## config.mk

```make
export PLATFORM = asap7
export DESIGN_NAME = noc_switch_alloc
export DESIGN_NICKNAME = d
export VERILOG_FILES = /design/src/rtl/noc_switch_alloc.sv
export SDC_FILE = /design/constraint.sdc
export NUM_CORES = 1
export LEC_CHECK = 0
export BUFFER_PORTS_ARGS = -buffer_cell BUFx2_ASAP7_75t_R
export CAP_MARGIN = 20
export CORE_UTILIZATION = 45
export CORNER = WC
export CTS_BUF_LIST = BUFx2_ASAP7_75t_R
export DETAILED_ROUTE_END_ITERATION = 10
export PLACE_DENSITY = 0.75
export SYNTH_ARGS = -nofsm -noshare
export SYNTH_HDL_FRONTEND = slang
export SYNTH_SLANG_ARGS = --single-unit
```

## constraint.sdc

```tcl
# times in ps, capacitances in fF
create_clock -name clk -period 750 [get_ports clk]
set_clock_uncertainty 15 [all_clocks]
set_input_delay 75 -clock clk [delete_from_list [all_inputs] [get_ports clk]]
set_output_delay 75 -clock clk [all_outputs]
set_load 5 [all_outputs]
```

## src/rtl/noc_switch_alloc.sv

```systemverilog
// Wormhole switch allocator for a 5-port mesh router: per-output round-robin grant, lock until tail.
// Latency: header seen at t locks at t+1; transfer, pop and select outputs are combinational.
// Backpressure: a locked output holds its owner with no pop while valid or out_ready is low.
module noc_switch_alloc (
    input  logic        clk,
    input  logic        rst,
    input  logic [4:0]  valid_i,
    input  logic [24:0] req_i,
    input  logic [4:0]  tail_i,
    input  logic [4:0]  out_ready_i,
    output logic [4:0]  deq_o,
    output logic [4:0]  out_valid_o,
    output logic [14:0] sel_o,
    output logic [4:0]  drop_o
);

    localparam int NPORT = 5;
    localparam int IW    = 3;

    typedef enum logic {
        ST_IDLE   = 1'b0,
        ST_LOCKED = 1'b1
    } state_t;

    // Per-output lock state, owning input and round-robin start point
    state_t          r_state [NPORT];
    logic [IW-1:0]   r_owner [NPORT];
    logic [IW-1:0]   r_ptr   [NPORT];

    logic [NPORT-1:0] w_req     [NPORT];   // indexed by input
    logic [NPORT-1:0] w_cand    [NPORT];   // [output][input]
    logic [IW-1:0]    w_gnt_idx [NPORT];
    logic [NPORT-1:0] w_gnt_vld;
    logic [NPORT-1:0] w_bound;
    logic [NPORT-1:0] w_legal;
    logic [NPORT-1:0] w_hdr;
    logic [NPORT-1:0] w_xfer;

    // Split the flat request bus into one vector per input queue
    always_comb begin
        for (int i = 0; i < NPORT; i++) begin
            w_req[i] = req_i[NPORT*i +: NPORT];
        end
    end

    // An input is bound while any locked output names it as owner
    always_comb begin
        w_bound = '0;
        for (int j = 0; j < NPORT; j++) begin
            for (int i = 0; i < NPORT; i++) begin
                if (r_state[j] == ST_LOCKED && r_owner[j] == IW'(i)) begin
                    w_bound[i] = 1'b1;
                end
            end
        end
    end

    // Header eligibility; a legal header names exactly one output, so it is a candidate for one output only
    always_comb begin
        for (int i = 0; i < NPORT; i++) begin
            w_legal[i] = $onehot(w_req[i]);
            w_hdr[i]   = valid_i[i] && !w_bound[i];
        end
        for (int j = 0; j < NPORT; j++) begin
            for (int i = 0; i < NPORT; i++) begin
                w_cand[j][i] = w_hdr[i] && w_legal[i] && w_req[i][j];
            end
        end
    end

    // Round-robin search per output starting at its pointer, wrapping 4 -> 0
    always_comb begin
        for (int j = 0; j < NPORT; j++) begin
            w_gnt_vld[j] = 1'b0;
            w_gnt_idx[j] = '0;
            for (int k = 0; k < NPORT; k++) begin
                int pos;
                pos = int'(r_ptr[j]) + k;
                if (pos >= NPORT) begin
                    pos = pos - NPORT;
                end
                if (!w_gnt_vld[j] && w_cand[j][pos]) begin
                    w_gnt_vld[j] = 1'b1;
                    w_gnt_idx[j] = IW'(pos);
                end
            end
        end
    end

    // A flit crosses a locked output when its owner has a flit and downstream accepts
    always_comb begin
        for (int j = 0; j < NPORT; j++) begin
            w_xfer[j] = (r_state[j] == ST_LOCKED) && valid_i[r_owner[j]] && out_ready_i[j];
        end
    end

    // Crossbar selects, strobes, pops and drops; all forced low while reset is held
    always_comb begin
        deq_o       = '0;
        out_valid_o = '0;
        sel_o       = '0;
        drop_o      = '0;
        if (!rst) begin
            for (int j = 0; j < NPORT; j++) begin
                if (r_state[j] == ST_LOCKED) begin
                    sel_o[IW*j +: IW] = r_owner[j];
                end
                if (w_xfer[j]) begin
                    out_valid_o[j]      = 1'b1;
                    deq_o[r_owner[j]]   = 1'b1;
                end
            end
            for (int i = 0; i < NPORT; i++) begin
                if (w_hdr[i] && !w_legal[i]) begin
                    drop_o[i] = 1'b1;
                    deq_o[i]  = 1'b1;
                end
            end
        end
    end

    // Per-output lock FSM: grant locks next edge, tail transfer releases and advances the pointer
    always_ff @(posedge clk or posedge rst) begin
        if (rst) begin
            for (int j = 0; j < NPORT; j++) begin
                r_state[j] <= ST_IDLE;
                r_owner[j] <= '0;
                r_ptr[j]   <= '0;
            end
        end else begin
            for (int j = 0; j < NPORT; j++) begin
                case (r_state[j])
                    ST_IDLE: begin
                        if (w_gnt_vld[j]) begin
                            r_state[j] <= ST_LOCKED;
                            r_owner[j] <= w_gnt_idx[j];
                        end
                    end
                    ST_LOCKED: begin
                        if (w_xfer[j] && tail_i[r_owner[j]]) begin
                            r_state[j] <= ST_IDLE;
                            r_ptr[j]   <= (r_owner[j] == IW'(NPORT-1)) ? '0 : r_owner[j] + 3'd1;
                        end
                    end
                    default: r_state[j] <= ST_IDLE;
                endcase
            end
        end
    end

endmodule

```

Yosys cells after proc, flatten, opt, wreduce, memory -nomap -nowiden:

Cells that the tools add are included.

* bits in registers: 35
* latch bits: 0
* RAM bits: 0
* bits in read-only memories: 0
* word-level logic and storage cells: 587
* memories: 0

* $add $sub $neg: 70
* multipliers: 0
* div/mod/pow operators: 0
* $lt $le $gt $ge: 60
* equal/unequal tests: 25
* shift-type cells: 0
* muxes and demuxes: 258
* bitwise operators: 9
* reduce and logical (&&, ||, !) cells: 150

Operators with widths (count)
* $lt 32x5->1 const B: 25
* $mux 32: 25
* $mux 1: 140
* $bmux 1 s3: 35
* $logic_and 1x1->1: 105
* $mux 3: 35
* $sub 4x3->5 const B: 20
* $ge 4x3->1 const B: 20
* $mux 5: 12
* $add 3x2->4 const B: 10
* $eq 3x1->1 const B: 10
* $eq 3x2->1 const B: 10
* $logic_not 1->1: 30
* $add 1x1->2: 10
* $add 3x1->4 const B: 5
* $add 3x3->4 const B: 5
* $lt 3x4->1 const B: 5
* $or 5x5->5: 4
* $reduce_and 2->1: 10
* $sub 3x3->4 const B: 5
* $add 2x2->3: 5
* $add 3x1->3: 5
* $add 3x1->3 const B: 5
* $demux 1 s3: 5
* 7 further kinds: 31

Longest topological paths before layout:

Gate-level depths: netlist (run 1).

* depth in word-level cells: 29
* gate-level depth with buffers: 14
* mapped depth without buffers: 11

Worst setup path after synthesis (run 1):

No wires, ideal clock.

* path type: register to register
* from: register r_owner[9] in the netlist's numbering
* to: register r_owner[9] in the netlist's numbering
* setup time: 10.6 ps
* arrival: 669.6 ps
* slack: 54.8 ps
* stages on the path, launching flop included: 14
* clock period less this slack: 695.2 ps
* cells stage by stage: DFFASRHQNx1 -> BUFx6f -> OR2x2 -> BUFx6f -> OR3x1 -> AND3x2 -> AND4x2 -> AO32x1 -> OR3x1 -> OA211x2 -> OR3x1 -> OR3x1 -> OA211x2 -> BUFx6f

* cells in the longest elaborated chain, start to end: 27
* elaborated cells between the ends (all ways): 84

RTL lines
* from (decl): line 27 `logic [IW-1:0] r_owner [NPORT];`
* from (signal, indexed assignment): line 136 `r_owner[j] <= w_gnt_idx[j];`
* $eq 3x1->1, or another cell as far along: line 51 `if (r_state[j] == ST_LOCKED && r_owner[j] == IW'(i)) begin`
* $logic_and 1x1->1: line 51
* $mux 1 (4 in a row): line 51
* $logic_not 1->1: line 62 `w_hdr[i] = valid_i[i] && !w_bound[i];`
* $logic_and 1x1->1: line 62
* $logic_and 1x1->1 (2 in a row): line 66 `w_cand[j][i] = w_hdr[i] && w_legal[i] && w_req[i][j];`
* $bmux 1 s3: line 82 `if (!w_gnt_vld[j] && w_cand[j][pos]) begin`
* $mux 1 (implied by the code) (2 in a row): line 82
* [6 not listed]
* $mux 1: line 82
* $logic_not 1->1: line 82
* $logic_and 1x1->1: line 82
* $mux 1: line 82
* $logic_not 1->1: line 82
* $logic_and 1x1->1: line 82
* $mux 1: line 82
* $reduce_and 2->1 (no line)

Parallel ways exist; a longest one is shown, timed or not. The select of a mux whose other input is x is not followed.
A chain may end at the register's enable or synchronous reset.

Final worst setup path (run 1):

* from: register r_owner[7] in the netlist's numbering
* to: output port deq_o[0]

* cells in the longest elaborated chain, start to end: 14
* elaborated cells between the ends (all ways): 27

RTL lines
* $lt 3x4->1 (implied by the code) or $ge 3x1->1 (tied branches): line 110 `deq_o[r_owner[j]] = 1'b1;`
* $logic_and 1x1->1 (implied by the code): line 110
* $mux 1 (implied by the code): line 110
* $demux 1 s3: line 110
* $or 5x5->5 (no line)
* $mux 5: line 108 `if (w_xfer[j]) begin`
* $mux 5: line 103 `if (!rst) begin`
* $or 5x5->5 (no line)
* $mux 5: line 108
* $mux 5: line 103
* $or 5x5->5 (no line)
* $mux 5: line 108
* $mux 1 *: line 114 `if (w_hdr[i] && !w_legal[i]) begin`
* $mux 5 *: line 103
* to (decl): line 11 `output logic [4:0] deq_o,`

Mark *: on every way between the ends. The rest lies on a longest branch, timed or not. The select of a mux whose other input is x is not followed.

==> results of run 1 <==
what timing repair did:
| action | in CTS | in global routing |
|---|---|---|
| pin swaps | 1 | 8 |
| endpoints found under the hold margin | 0 | 0 |
| setup buffers | 11 | 12 |
| gates resized for setup | 7 | 11 |
| endpoints found under the setup margin | 5 | 10 |
cells by family after synthesis:
family	count (synthesis)	synth area share
and+or+nand+nor	463	0.4188
AOI/OAI and AO/OA	277	0.3287
buffers and inverters	138	0.08038
DFF	35	0.1281
xor gates and xnor gates	21	0.03252
adders and majority gates	6	0.01112
other	1	0.0004223
layout make-up:
cell class,count,area (µm²),share of cell area
Clock inverter,2,0.1166,0.001010
Tap cell,110,3.208,0.02778
Tie cell,35,1.531,0.01326
Inverter,79,3.514,0.03044
Clock buffer,5,0.3645,0.003157
Sequential cell,35,13.27,0.1149
Multi-Input combinational cell,767,82.10,0.7112
Timing Repair Buffer,151,11.34,0.09826
critical path, cell delays in order, from the launching register on:
cell	delay (ps)
DFFASRHQNx1	111
BUFx6f	38
OR2x2	34
OA211x2	52
OR4x1	55
OA211x2	60
INVx2	16
OR3x1	41
OA222x2	56
OA211x2	45
NOR2x1	16
BUFx3	43
stage by stage:
step / util / worst slack [ps]
global route: 0.5142 / -13.39
detailed placement: 0.5023 / 19.94
finish: 0.5142 / 2.540
floorplan: - / 54.85
CTS: 0.5090 / 1.335
global placement: 0.5023 / 27.19
layer usage:
metal,part of all wire,global-route usage
M2,0.32,0.2817
M3,0.48,0.2395
M4,0.17,0.03318
M5,0.027,0.02401
M6,0,0
M7,0,0
cells in the mapped netlist, drive strengths merged:
cell       count  area share
AO221         17       0.024
AO211          1      0.0023
OA221          2      0.0045
FA             5      0.0099
BUF           59       0.047
OA222          3      0.0051
OA33           9       0.013
INV           79       0.034
AND5          12       0.014
AOI221         4      0.0079
AND4          45       0.045
AOI211         5      0.0084
OR5            1      0.0011
MAJ            1      0.0013
DFFASRHQN     35        0.13
NOR2          56       0.047
NOR3           9       0.014
AO31           5       0.011
AOI21         12       0.014
OA211         36       0.041
OR4           32       0.032
TIEHI          1     0.00042
NAND3          7       0.011
AO22           5      0.0063
AOI22          7      0.0099
OA31          10       0.021
XNOR2         13       0.020
XOR2           8       0.012
AO21          68       0.057
OA22          10       0.014
AO222          2      0.0034
OAI21         13       0.015
AND2          65       0.055
OAI22          2      0.0028
AO32          28       0.032
NAND2         84       0.071
OR2           25       0.021
OR3           53       0.045
OA21          38       0.037
AND3          74       0.064
state kept, by name, indices dropped and copies added, names as in the netlist:
signal / count
r_owner: 15
r_ptr: 15
r_state: 5
final timing paths:
check,end,slack [ps],from,cells after the start
max,deq_o[0],3,r_owner[7]$_DFFE_PP0P_,11
min,r_state[2]$_DFF_PP0_,62,tail_i[4],4
max reg2reg,r_owner[7]$_DFFE_PP0P_,12,r_owner[4]$_DFFE_PP0P_,11
min reg2reg,r_ptr[8]$_DFFE_PP0P_,92,r_ptr[8]$_DFFE_PP0P_,1
max in group asynchronous,r_state[0]$_DFF_PP0_,486,rst,3
min in group asynchronous,r_state[1]$_DFF_PP0_,70,rst,2
power groups by stage:
stage / clock, mW / sequential [mW] / combinational (mW)
2_1_floorplan: 0 / 0.0958 / 0.696
3_3_place_gp: 0 / 0.111 / 0.778
5_1_grt: 0.0230 / 0.107 / 0.852
6_report: 0.0215 / 0.105 / 0.828
3_5_place_dp: 0 / 0.111 / 0.783
4_1_cts: 0.0215 / 0.105 / 0.801
cell usage in the layout (no fill, tap or decap), types with 6 or more instances in the layout:
cell and instances:
NOR3x1 9, INVx1 75, AND3x1 71, OR3x1 52, AND2x2 65, OA33x2 9
AOI22x1 7, AO21x1 68, OA22x2 10, XOR2x2 8, XNOR2x2 13, OAI21x1 13
NAND2x1 84, AO221x1 17, AOI21x1 12, NAND3x1 6, BUFx2 141, TIEHIx1 35
OA211x2 36, AO32x1 28, OA31x2 10, INVx2 6, AND5x1 12, BUFx3 13
NOR2x1 56, OA21x2 38, OR4x1 31, OR2x2 25, DFFASRHQNx1 35, AND4x1 41
==> summary.txt, run 1 <==
Pwr
  – PwrDens: 8273 mW/mm²
  – Combinational power share: 0.867
  – Leakage: 1238 nW
  – Max VDD drop: 0.003172 V
  – Clock Power Share: 0.022
  – Tot Pwr: 0.9551 mW
  – P_int: 0.4548 mW
  – Sw Ratio: 0.5225
  – Seq pwr share: 0.110
  – P_sw: 0.4990 mW

Synth
  – Synthesis Warnings: 1
  – Seq cells post-synth: 35
  – Mean Syn Cell Area: 0.1101 µm²
  – Synthesized instance count: 941
  – Yosys cell types: 47
  – Mapped Area: 103.6 µm²
  – Sequential area share after synthesis: 0.1281

Route
  – DRC errors left: 0
  – M3 WL: 1.468 mm
  – ANT nets after route: 0
  – Routed WL per cell: 2.576 µm
  – Drt via density: 8.823
  – Initial DRC count: 346
  – First-pass iteration count of the detailed router: 4
  – Wl on M2: 970 µm
  – Routed via count: 10,450
  – Final wirelength: 3.050 mm
  – M4 wire length: 528 µm

Placement
  – Port-buffer cells: 71
  – Placed cells: 1,154
  – Detailed Place HPWL: 2.437 mm
  – RePlAce Congestion: 0.6685
  – DP Area: 112.8 µm²

Global routing
  – Vias in the first global route: 8,795
  – GRT Overall Usage: 0.1193
  – First-pass GRT wire length: 4.610 mm
  – Total grt overflow: 0
  – Largest net degree at the start of global routing: 29

CTS
  – Clock transition at path regs: 57 ps
  – Hold buffers post-CTS: 0
  – CTS root buf: BUFx2
  – H-tree Lvls: 2
  – Clock Latency Late Sink: 88 ps
  – Bufs on Longest Clock Path: 2
  – CTS Buf Count: 5
  – TritonCTS clock tree: done
  – Clock Sinks: 35

Worst setup path
  – WP data arrival: 657 ps
  – Startpoint types: flop
  – CP Class: flop to primary output
  – Worst Path Required: 660 ps
  – Crit-path max FO: 5
  – Kind of end point of the critical path: primary output

Floorplanning
  – Die Wd: 17.17 µm
  – I/O pins: 72
  – Core area: 224.5 µm²
  – Initial core utilization: 0.4613
  – Row Count: 55
  – Chip height: 17.17 µm
  – Die area: 294.8 µm²

STA
  – Final Max Tran Viols: 0
  – Setup TNS Final: 0 ps
  – Worst slew pin tran: 209.4 ps
  – Final setup viols: 0
  – Final Hold Viols: 0
  – WHS: 61.50 ps
  – Tcrit/Tclk final: 0.9966
  – Slew headroom: 0.3458
  – Final min period: 747.5 ps
  – Fmax achieved: 1.338 GHz
  – RSZ-0062 raised after global routing: yes

Final layout
  – Fillers: 1,222
  – Antenna diodes: 0
  – Finished Cell Area: 115.4 µm²
  – Post-route insts no fill: 1,184
  – Nets@finish: 1,121
  – Layout cell share with drive strength beyond 1: 0.3724
  – Area grow syn2layout: 11.46%

Flow run
  – Max cap viols: 0

Hold path
  – HP Class: input port to flop

Status
  – Outcome: completed
Note: power is estimated with default switching activity, not from simulation.
==> inputs of run 2 (changes only) <==
==> constraint.sdc (replaced) <==
# times in ps, capacitances in fF
create_clock -name clk -period 750 [get_ports clk]
set_clock_uncertainty 15 [all_clocks]
set_input_delay 150 -clock clk [delete_from_list [all_inputs] [get_ports clk]]
set_output_delay 150 -clock clk [all_outputs]
set_load 5 [all_outputs]
==> run 2 against run 1 <==
The run now ends with setup timing unresolved. Critical endpoint unchanged. Sequential power about the same. Sequential share of layout area decreased by 0.46 points. Global-route usage increased by 0.055 points. Wire length increased by 0.36%. Critical path type unchanged. Die area unchanged. Cell count increased by 4.5%. Setup slack got worse by 62 ps. First-iteration DRC count decreased by 13%. Combinational power increased by 3.9%. Clock power increased by 11%. Total power increased by 3.3%.
==> summary.txt, run 2 (synthesis results as in run 1) <==
Worst setup path
  – Worst R2R Path Depth: 12 (+1)
  – Critical-path cell list: BUFx6f > OR2x2 > OA211x2 > OR4x1 > OA211x2 > INVx2 > OR3x1 > OA222x2 > OA211x2 > NOR2x1 > BUFx3
  – Kind of end point of the critical path: primary output
  – Worst path max stage delay: 103 ps (-8 ps)
  – CP Class: flop to primary output
  – Worst Path Required: 585 ps (-75 ps)
  – Crit-path max FO: 6 (+1)
  – Crit path max-delay family: compound AO/OA/AOI/OAI gates
  – Startpoint types: flop
  – WP data arrival: 645 ps (-13 ps)
  – Critical path depth in cells: 11 (unchanged)
  – WP buf/inv: 3 (unchanged)
  – Most frequent CP cell: OA211x2
  – Worst path slowest cell: DFFASRHQNx1

Placement
  – RePlAce Congestion: 0.6686 (about the same)
  – Port-buffer cells: 71 (unchanged)
  – Detailed Place HPWL: 2.468 mm (+1.3%)
  – DP Area: 116.8 µm² (+3.6%)

CTS
  – H-tree Lvls: 2 (unchanged)
  – CTS root buf: BUFx2
  – Clock Latency Late Sink: 87 ps (about the same)
  – Hold buffers post-CTS: 0 (unchanged)
  – Clock transition at path regs: 58 ps (about the same)
  – Clock Sinks: 35 (unchanged)
  – TritonCTS clock tree: done
  – Bufs on Longest Clock Path: 2 (unchanged)
  – CTS Buf Count: 5 (unchanged)

Floorplanning
  – Die area: 294.8 µm² (unchanged)
  – Die Wd: 17.17 µm (unchanged)
  – Row Count: 55 (unchanged)
  – Core area: 224.5 µm² (unchanged)
  – Initial core utilization: 0.4613 (unchanged)
  – I/O pins: 72 (unchanged)
  – Chip height: 17.17 µm (unchanged)

Route
  – DRC errors left: 0 (unchanged)
  – Routed via count: 10,480 (+0.27%)
  – ANT nets after route: 0 (unchanged)
  – Initial DRC count: 302 (-13%)
  – Drt via density: 8.468 (-4.0%)
  – Final wirelength: 3.061 mm (+0.36%)
  – First-pass iteration count of the detailed router: 4 (unchanged)
  – Routed WL per cell: 2.475 µm (-3.9%)

Final layout
  – Commonest non-fill, non-tap cells in the layout: BUFx2, NAND2x1, INVx1, AO21x1, AND3x1
  – Largest registers: r_owner: 15 flops, r_ptr: 15 flops, r_state: 5 flops
  – Layout cell share with drive strength beyond 1: 0.4082 (+0.03572)
  – Area grow syn2layout: 16.06%
  – Fillers: 1,238 (+1.3%)
  – Finished Cell Area: 120.2 µm² (+4.1%)
  – Antenna diodes: 0 (unchanged)
  – Nets@finish: 1,173 (+4.6%)
  – Most common cell after layout, fill and taps aside: BUFx2

Global routing
  – Largest net degree at the start of global routing: 21 (-28%)
  – Vias in the first global route: 9,097 (+3.4%)
  – Total grt overflow: 0 (unchanged)
  – GRT Overall Usage: 0.1198 (+0.0005499)
  – First-pass GRT wire length: 4.625 mm (+0.33%)

STA
  – Final setup viols: 6 (+6)
  – Final Hold Viols: 0 (unchanged)
  – Tcrit/Tclk final: 1.080 (+0.08298)
  – Fmax achieved: 1.235 GHz (-7.7%)
  – Worst slew pin tran: 166.5 ps (-42.84 ps)
  – Setup TNS Final: -261.8 ps (-261.8 ps)
  – Final min period: 809.7 ps (+62.24 ps)
  – Final Max Tran Viols: 0 (unchanged)
  – RSZ-0062 raised after global routing: yes
  – Slew headroom: 0.4796 (+0.1339)
  – Post-route worst setup slack: -59.69 ps (-62.24 ps)

Pwr
  – PwrDens: 8204 mW/mm² (-0.84%)
  – Max VDD drop: 0.003077 V (-3.0%)
  – Leakage: 1335 nW (+7.8%)

Hold path
  – HP Class: flop to flop
  – Hold depth: 1 (-3)

Status
  – Outcome: finished, violations left
  – Violated checks: setup timing

Flow run
  – Max cap viols: 0 (unchanged)
==> run 2: cell types whose count changed in the layout (fill, tap and decap cells not counted), moves of 3 or more <==
cell,change
BUFx6f,+5
AND3x1,-3
BUFx3,+9
BUFx2,+38
AND3x2,+3
==> run 2: power breakdown <==
group	leakage (nW)	total [mW]	internal (mW)	switching (mW)
clock network	8.25	0.0238	0.00684	0.0169
registers	88.7	0.103	0.0763	0.0266
logic	1240	0.860	0.396	0.462
==> run 2: area by class of cell <==
cell class / instances / area, µm² / share of cell area
Inverter: 79 / 3.514 / 0.02923
Sequential cell: 35 / 13.27 / 0.1104
Tie cell: 35 / 1.531 / 0.01274
Multi-Input combinational cell: 767 / 82.46 / 0.6860
Tap cell: 110 / 3.208 / 0.02668
Timing Repair Buffer: 203 / 15.63 / 0.1300
Clock inverter: 3 / 0.2333 / 0.001941
Clock buffer: 5 / 0.3645 / 0.003032
==> run 2: path summary, 6_finish.rpt <==
check | start | end | slack (ps)
setup / recovery | r_owner[7]$_DFFE_PP0P_ | deq_o[0] | -60
hold / removal | r_ptr[8]$_DFFE_PP0P_ | r_ptr[8]$_DFFE_PP0P_ | 92
setup reg to reg | r_owner[13]$_DFFE_PP0P_ | r_owner[7]$_DFFE_PP0P_ | -2
hold reg to reg | r_ptr[8]$_DFFE_PP0P_ | r_ptr[8]$_DFFE_PP0P_ | 92
max in group asynchronous | rst | r_owner[0]$_DFFE_PP0P_ | 462
min in group asynchronous | rst | r_owner[12]$_DFFE_PP0P_ | 108
==> run 2: repair_timing <==
action | 4_1_cts | 5_1_grt
setup endpoints to repair | 5 | 16
gates resized for setup | 7 | 14
hold endpoints to repair | 0 | 0
pin swaps | 7 | 12
setup buffers | 9 | 16
gates cloned | 0 | 0
==> run 2: metrics by stage <==
step | util | hold slack [ps] | worst slack, ps | power (mW) | instances
2_1_floorplan | - | 97.89 | 34.19 | 0.7917 | 975
3_3_place_gp | 0.5203 | 92.09 | -11.91 | 0.9157 | 1204
3_5_place_dp | 0.5203 | 91.44 | -14.03 | 0.9220 | 1204
4_1_cts | 0.5269 | 91.42 | -56.94 | 0.9550 | 1221
5_1_grt | 0.5354 | 95.66 | -77.41 | 1.016 | 1237
6_report | 0.5354 | 91.65 | -59.69 | 0.9862 | 1237
==> run 2: routing by layer <==
layer / GRT usage / wire length, µm / vias up
M1: - / - / 3847
M7: 0 / 0 / -
M6: 0 / 5 / 0
M4: 0.04001 / 513 / 92
M5: 0.02564 / 77 / 8
M3: 0.2398 / 1480 / 1062
M2: 0.2764 / 984 / 5466
==> inputs of run 3 (changes only) <==
CTS_BUF_LIST = unset   (was BUFx2_ASAP7_75t_R)
clock period = 760 ps   (was 750 ps; I/O delays follow)
==> run 3 against run 2 <==
The run still ends with setup timing unresolved. Sequential power about the same. Non-clock buffer count decreased by 29. Sequential share of layout area increased by 0.23 points. Critical path depth decreased by 2. Sequential cell count unchanged. Global-route usage increased by 0.27 points. Clock power increased by 34%. First-iteration DRC count increased by 39%. Die area unchanged. Wire length increased by 1.3%. Setup slack improved by 11 ps. Critical endpoint unchanged.
==> summary.txt, run 3 (synthesis results as in run 1) <==
Route
  – DRC errors left: 0 (unchanged)
  – Final wirelength: 3.102 mm (+1.3%)
  – Drt via density: 8.700 (+2.7%)
  – Wl on M2: 1.036 mm (+5.3%)
  – M3 WL: 1.453 mm (-1.8%)
  – Routed WL per cell: 2.568 µm (+3.8%)
  – First-pass iteration count of the detailed router: 4 (unchanged)
  – Routed via count: 10,510 (+0.32%)
  – Initial DRC count: 420 (+39%)
  – M4 wire length: 513 µm (unchanged)
  – ANT nets after route: 0 (unchanged)

Final layout
  – Most common cell after layout, fill and taps aside: BUFx2
  – Antenna diodes: 0 (unchanged)
  – Nets@finish: 1,144 (-2.5%)
  – Commonest non-fill, non-tap cells in the layout: BUFx2, NAND2x1, INVx1, AND3x1, AO21x1
  – Area grow syn2layout: 13.71%
  – Final core occ: 0.5245 (-0.01084)
  – Layout cell share with drive strength beyond 1: 0.3862 (-0.02201)
  – Largest registers: r_owner: 15 flops, r_ptr: 15 flops, r_state: 5 flops

STA
  – Final min period: 808.3 ps
  – Final Max Tran Viols: 0 (unchanged)
  – Worst slew pin tran: 163.9 ps (-2.651 ps)
  – RSZ-0062 raised after global routing: yes
  – Fmax achieved: 1.237 GHz
  – Post-route worst setup slack: -48.30 ps (+11.39 ps)
  – Final setup viols: 5 (-1)
  – Slew headroom: 0.4879 (+0.008284)
  – Tcrit/Tclk final: 1.064
  – Final Hold Viols: 0 (unchanged)
  – WHS: 87.65 ps (-3.998 ps)
  – Setup TNS Final: -194.7 ps (+67.11 ps)

Status
  – Violated checks: setup timing
  – Outcome: finished, violations left

Flow run
  – Max cap viols: 0 (unchanged)

Worst setup path
  – Kind of end point of the critical path: primary output
  – Most frequent CP cell: OA211x2
  – Worst Path Required: 593 ps (+8 ps)
  – WP data arrival: 641 ps (-3 ps)
  – CP Class: flop to primary output
  – WP buf/inv: 2 (-1)
  – Worst path max stage delay: 112 ps (+8 ps)
  – Crit path max-delay family: compound AO/OA/AOI/OAI gates
  – Startpoint types: flop
  – Flop-to-flop setup slack: 9 ps (+11 ps)
  – Critical-path cell list: BUFx2 > OA211x2 > OR3x1 > AO21x1 > OR2x2 > OA33x2 > OA211x2 > NOR2x1 > BUFx3
  – Crit-path max FO: 8 (+2)
  – Worst path slowest cell: DFFASRHQNx1

CTS
  – TritonCTS clock tree: done
  – H-tree Lvls: 2 (unchanged)
  – Clock Sinks: 35 (unchanged)
  – Hold buffers post-CTS: 0 (unchanged)
  – Clock transition at path regs: 41 ps (-17 ps)
  – Clock Latency Late Sink: 88 ps (about the same)
  – CTS Buf Count: 5 (unchanged)
  – Bufs on Longest Clock Path: 2 (unchanged)
  – CTS root buf: BUFx4

Placement
  – Port-buffer cells: 71 (unchanged)
  – Detailed Place HPWL: 2.496 mm (+1.1%)
  – RePlAce Congestion: 0.7218 (+8.0%)
  – Pre-CTS WS: -13.58 ps (+0.4459 ps)

Floorplanning
  – Chip height: 17.17 µm (unchanged)
  – Die area: 294.8 µm² (unchanged)
  – I/O pins: 72 (unchanged)
  – Core area: 224.5 µm² (unchanged)
  – Row Count: 55 (unchanged)
  – Initial core utilization: 0.4613 (unchanged)
  – Die Wd: 17.17 µm (unchanged)

Hold path
  – HP Class: flop to flop

Global routing
  – Vias in the first global route: 9,060 (-0.41%)
  – First-pass GRT wire length: 4.731 mm (+2.3%)
  – Total grt overflow: 0 (unchanged)
  – Largest net degree at the start of global routing: 21 (unchanged)
  – GRT Overall Usage: 0.1225 (+0.002701)

Pwr
  – Max VDD drop: 0.002881 V (-6.4%)
  – Leakage: 1287 nW (-3.6%)
  – PwrDens: 8164 mW/mm² (-0.49%)
## run 3: cell count changes in the layout (fill, tap and decap cells not counted), sizes merged
cell  delta
BUF     -28
INV      -1
## run 3: area by class of cell
| class | instances | area [µm²] |
|---|---|---|
| timing repair buffer | 174 | 13.28 |
| inverter | 79 | 3.514 |
| sequential | 35 | 13.27 |
| multi-input combinational | 767 | 82.10 |
| fill | 1263 | 106.8 |
| tap | 110 | 3.208 |
| clock inverter | 2 | 0.1895 |
| clock buffer | 6 | 0.6853 |
| tie | 35 | 1.531 |
## run 3: power by group
group,switching (mW),internal (mW),total (mW)
clock network,0.0178,0.0140,0.0319
logic,0.451,0.374,0.826
registers,0.0278,0.0754,0.103
## run 3: metrics by stage
stage	power, mW	cell area, µm²	cells
2_1_floorplan	0.7813	105.1	975
3_3_place_gp	0.8958	115.7	1190
3_5_place_dp	0.9020	115.7	1190
5_1_grt	0.9910	117.8	1208
4_1_cts	0.9435	117.5	1206
6_report	0.9615	117.8	1208
## run 3: worst paths after layout
check | from | endpoint | depth (start not counted)
worst max-delay path | r_owner[0]$_DFFE_PP0P_ | deq_o[0] | 9
worst min-delay path | r_ptr[8]$_DFFE_PP0P_ | r_ptr[8]$_DFFE_PP0P_ | 1
worst max register to register | r_owner[4]$_DFFE_PP0P_ | r_owner[13]$_DFFE_PP0P_ | 13
worst min register to register | r_ptr[8]$_DFFE_PP0P_ | r_ptr[8]$_DFFE_PP0P_ | 1
max in group asynchronous | rst | r_state[0]$_DFF_PP0_ | 3
min in group asynchronous | rst | r_owner[13]$_DFFE_PP0P_ | 2
## run 3: timing repair
action                     in CTS  in global routing
resized for setup               8                  3
setup buffers                   8                  2
setup endpoints to repair       5                 15
pin swaps                       9                  1
gates cloned                    0                  0
## run 3: worst reg2reg max path: cells and delay by family, from the launching register on
family          cells  stage delay [ps]
flops               1              100
compound gates      4              159
buf+inv             3              139
simple gates        6              313
## run 3: layer usage
layer  share of wire  up-vias  GRT usage
M5             0.029       14    0.02469
M3              0.47     1025     0.2396
M7                 0        -          0
M4              0.17      120    0.04342
M2              0.33     5562     0.2877
M1                 -     3788          -
M6            0.0026        0   0.001479
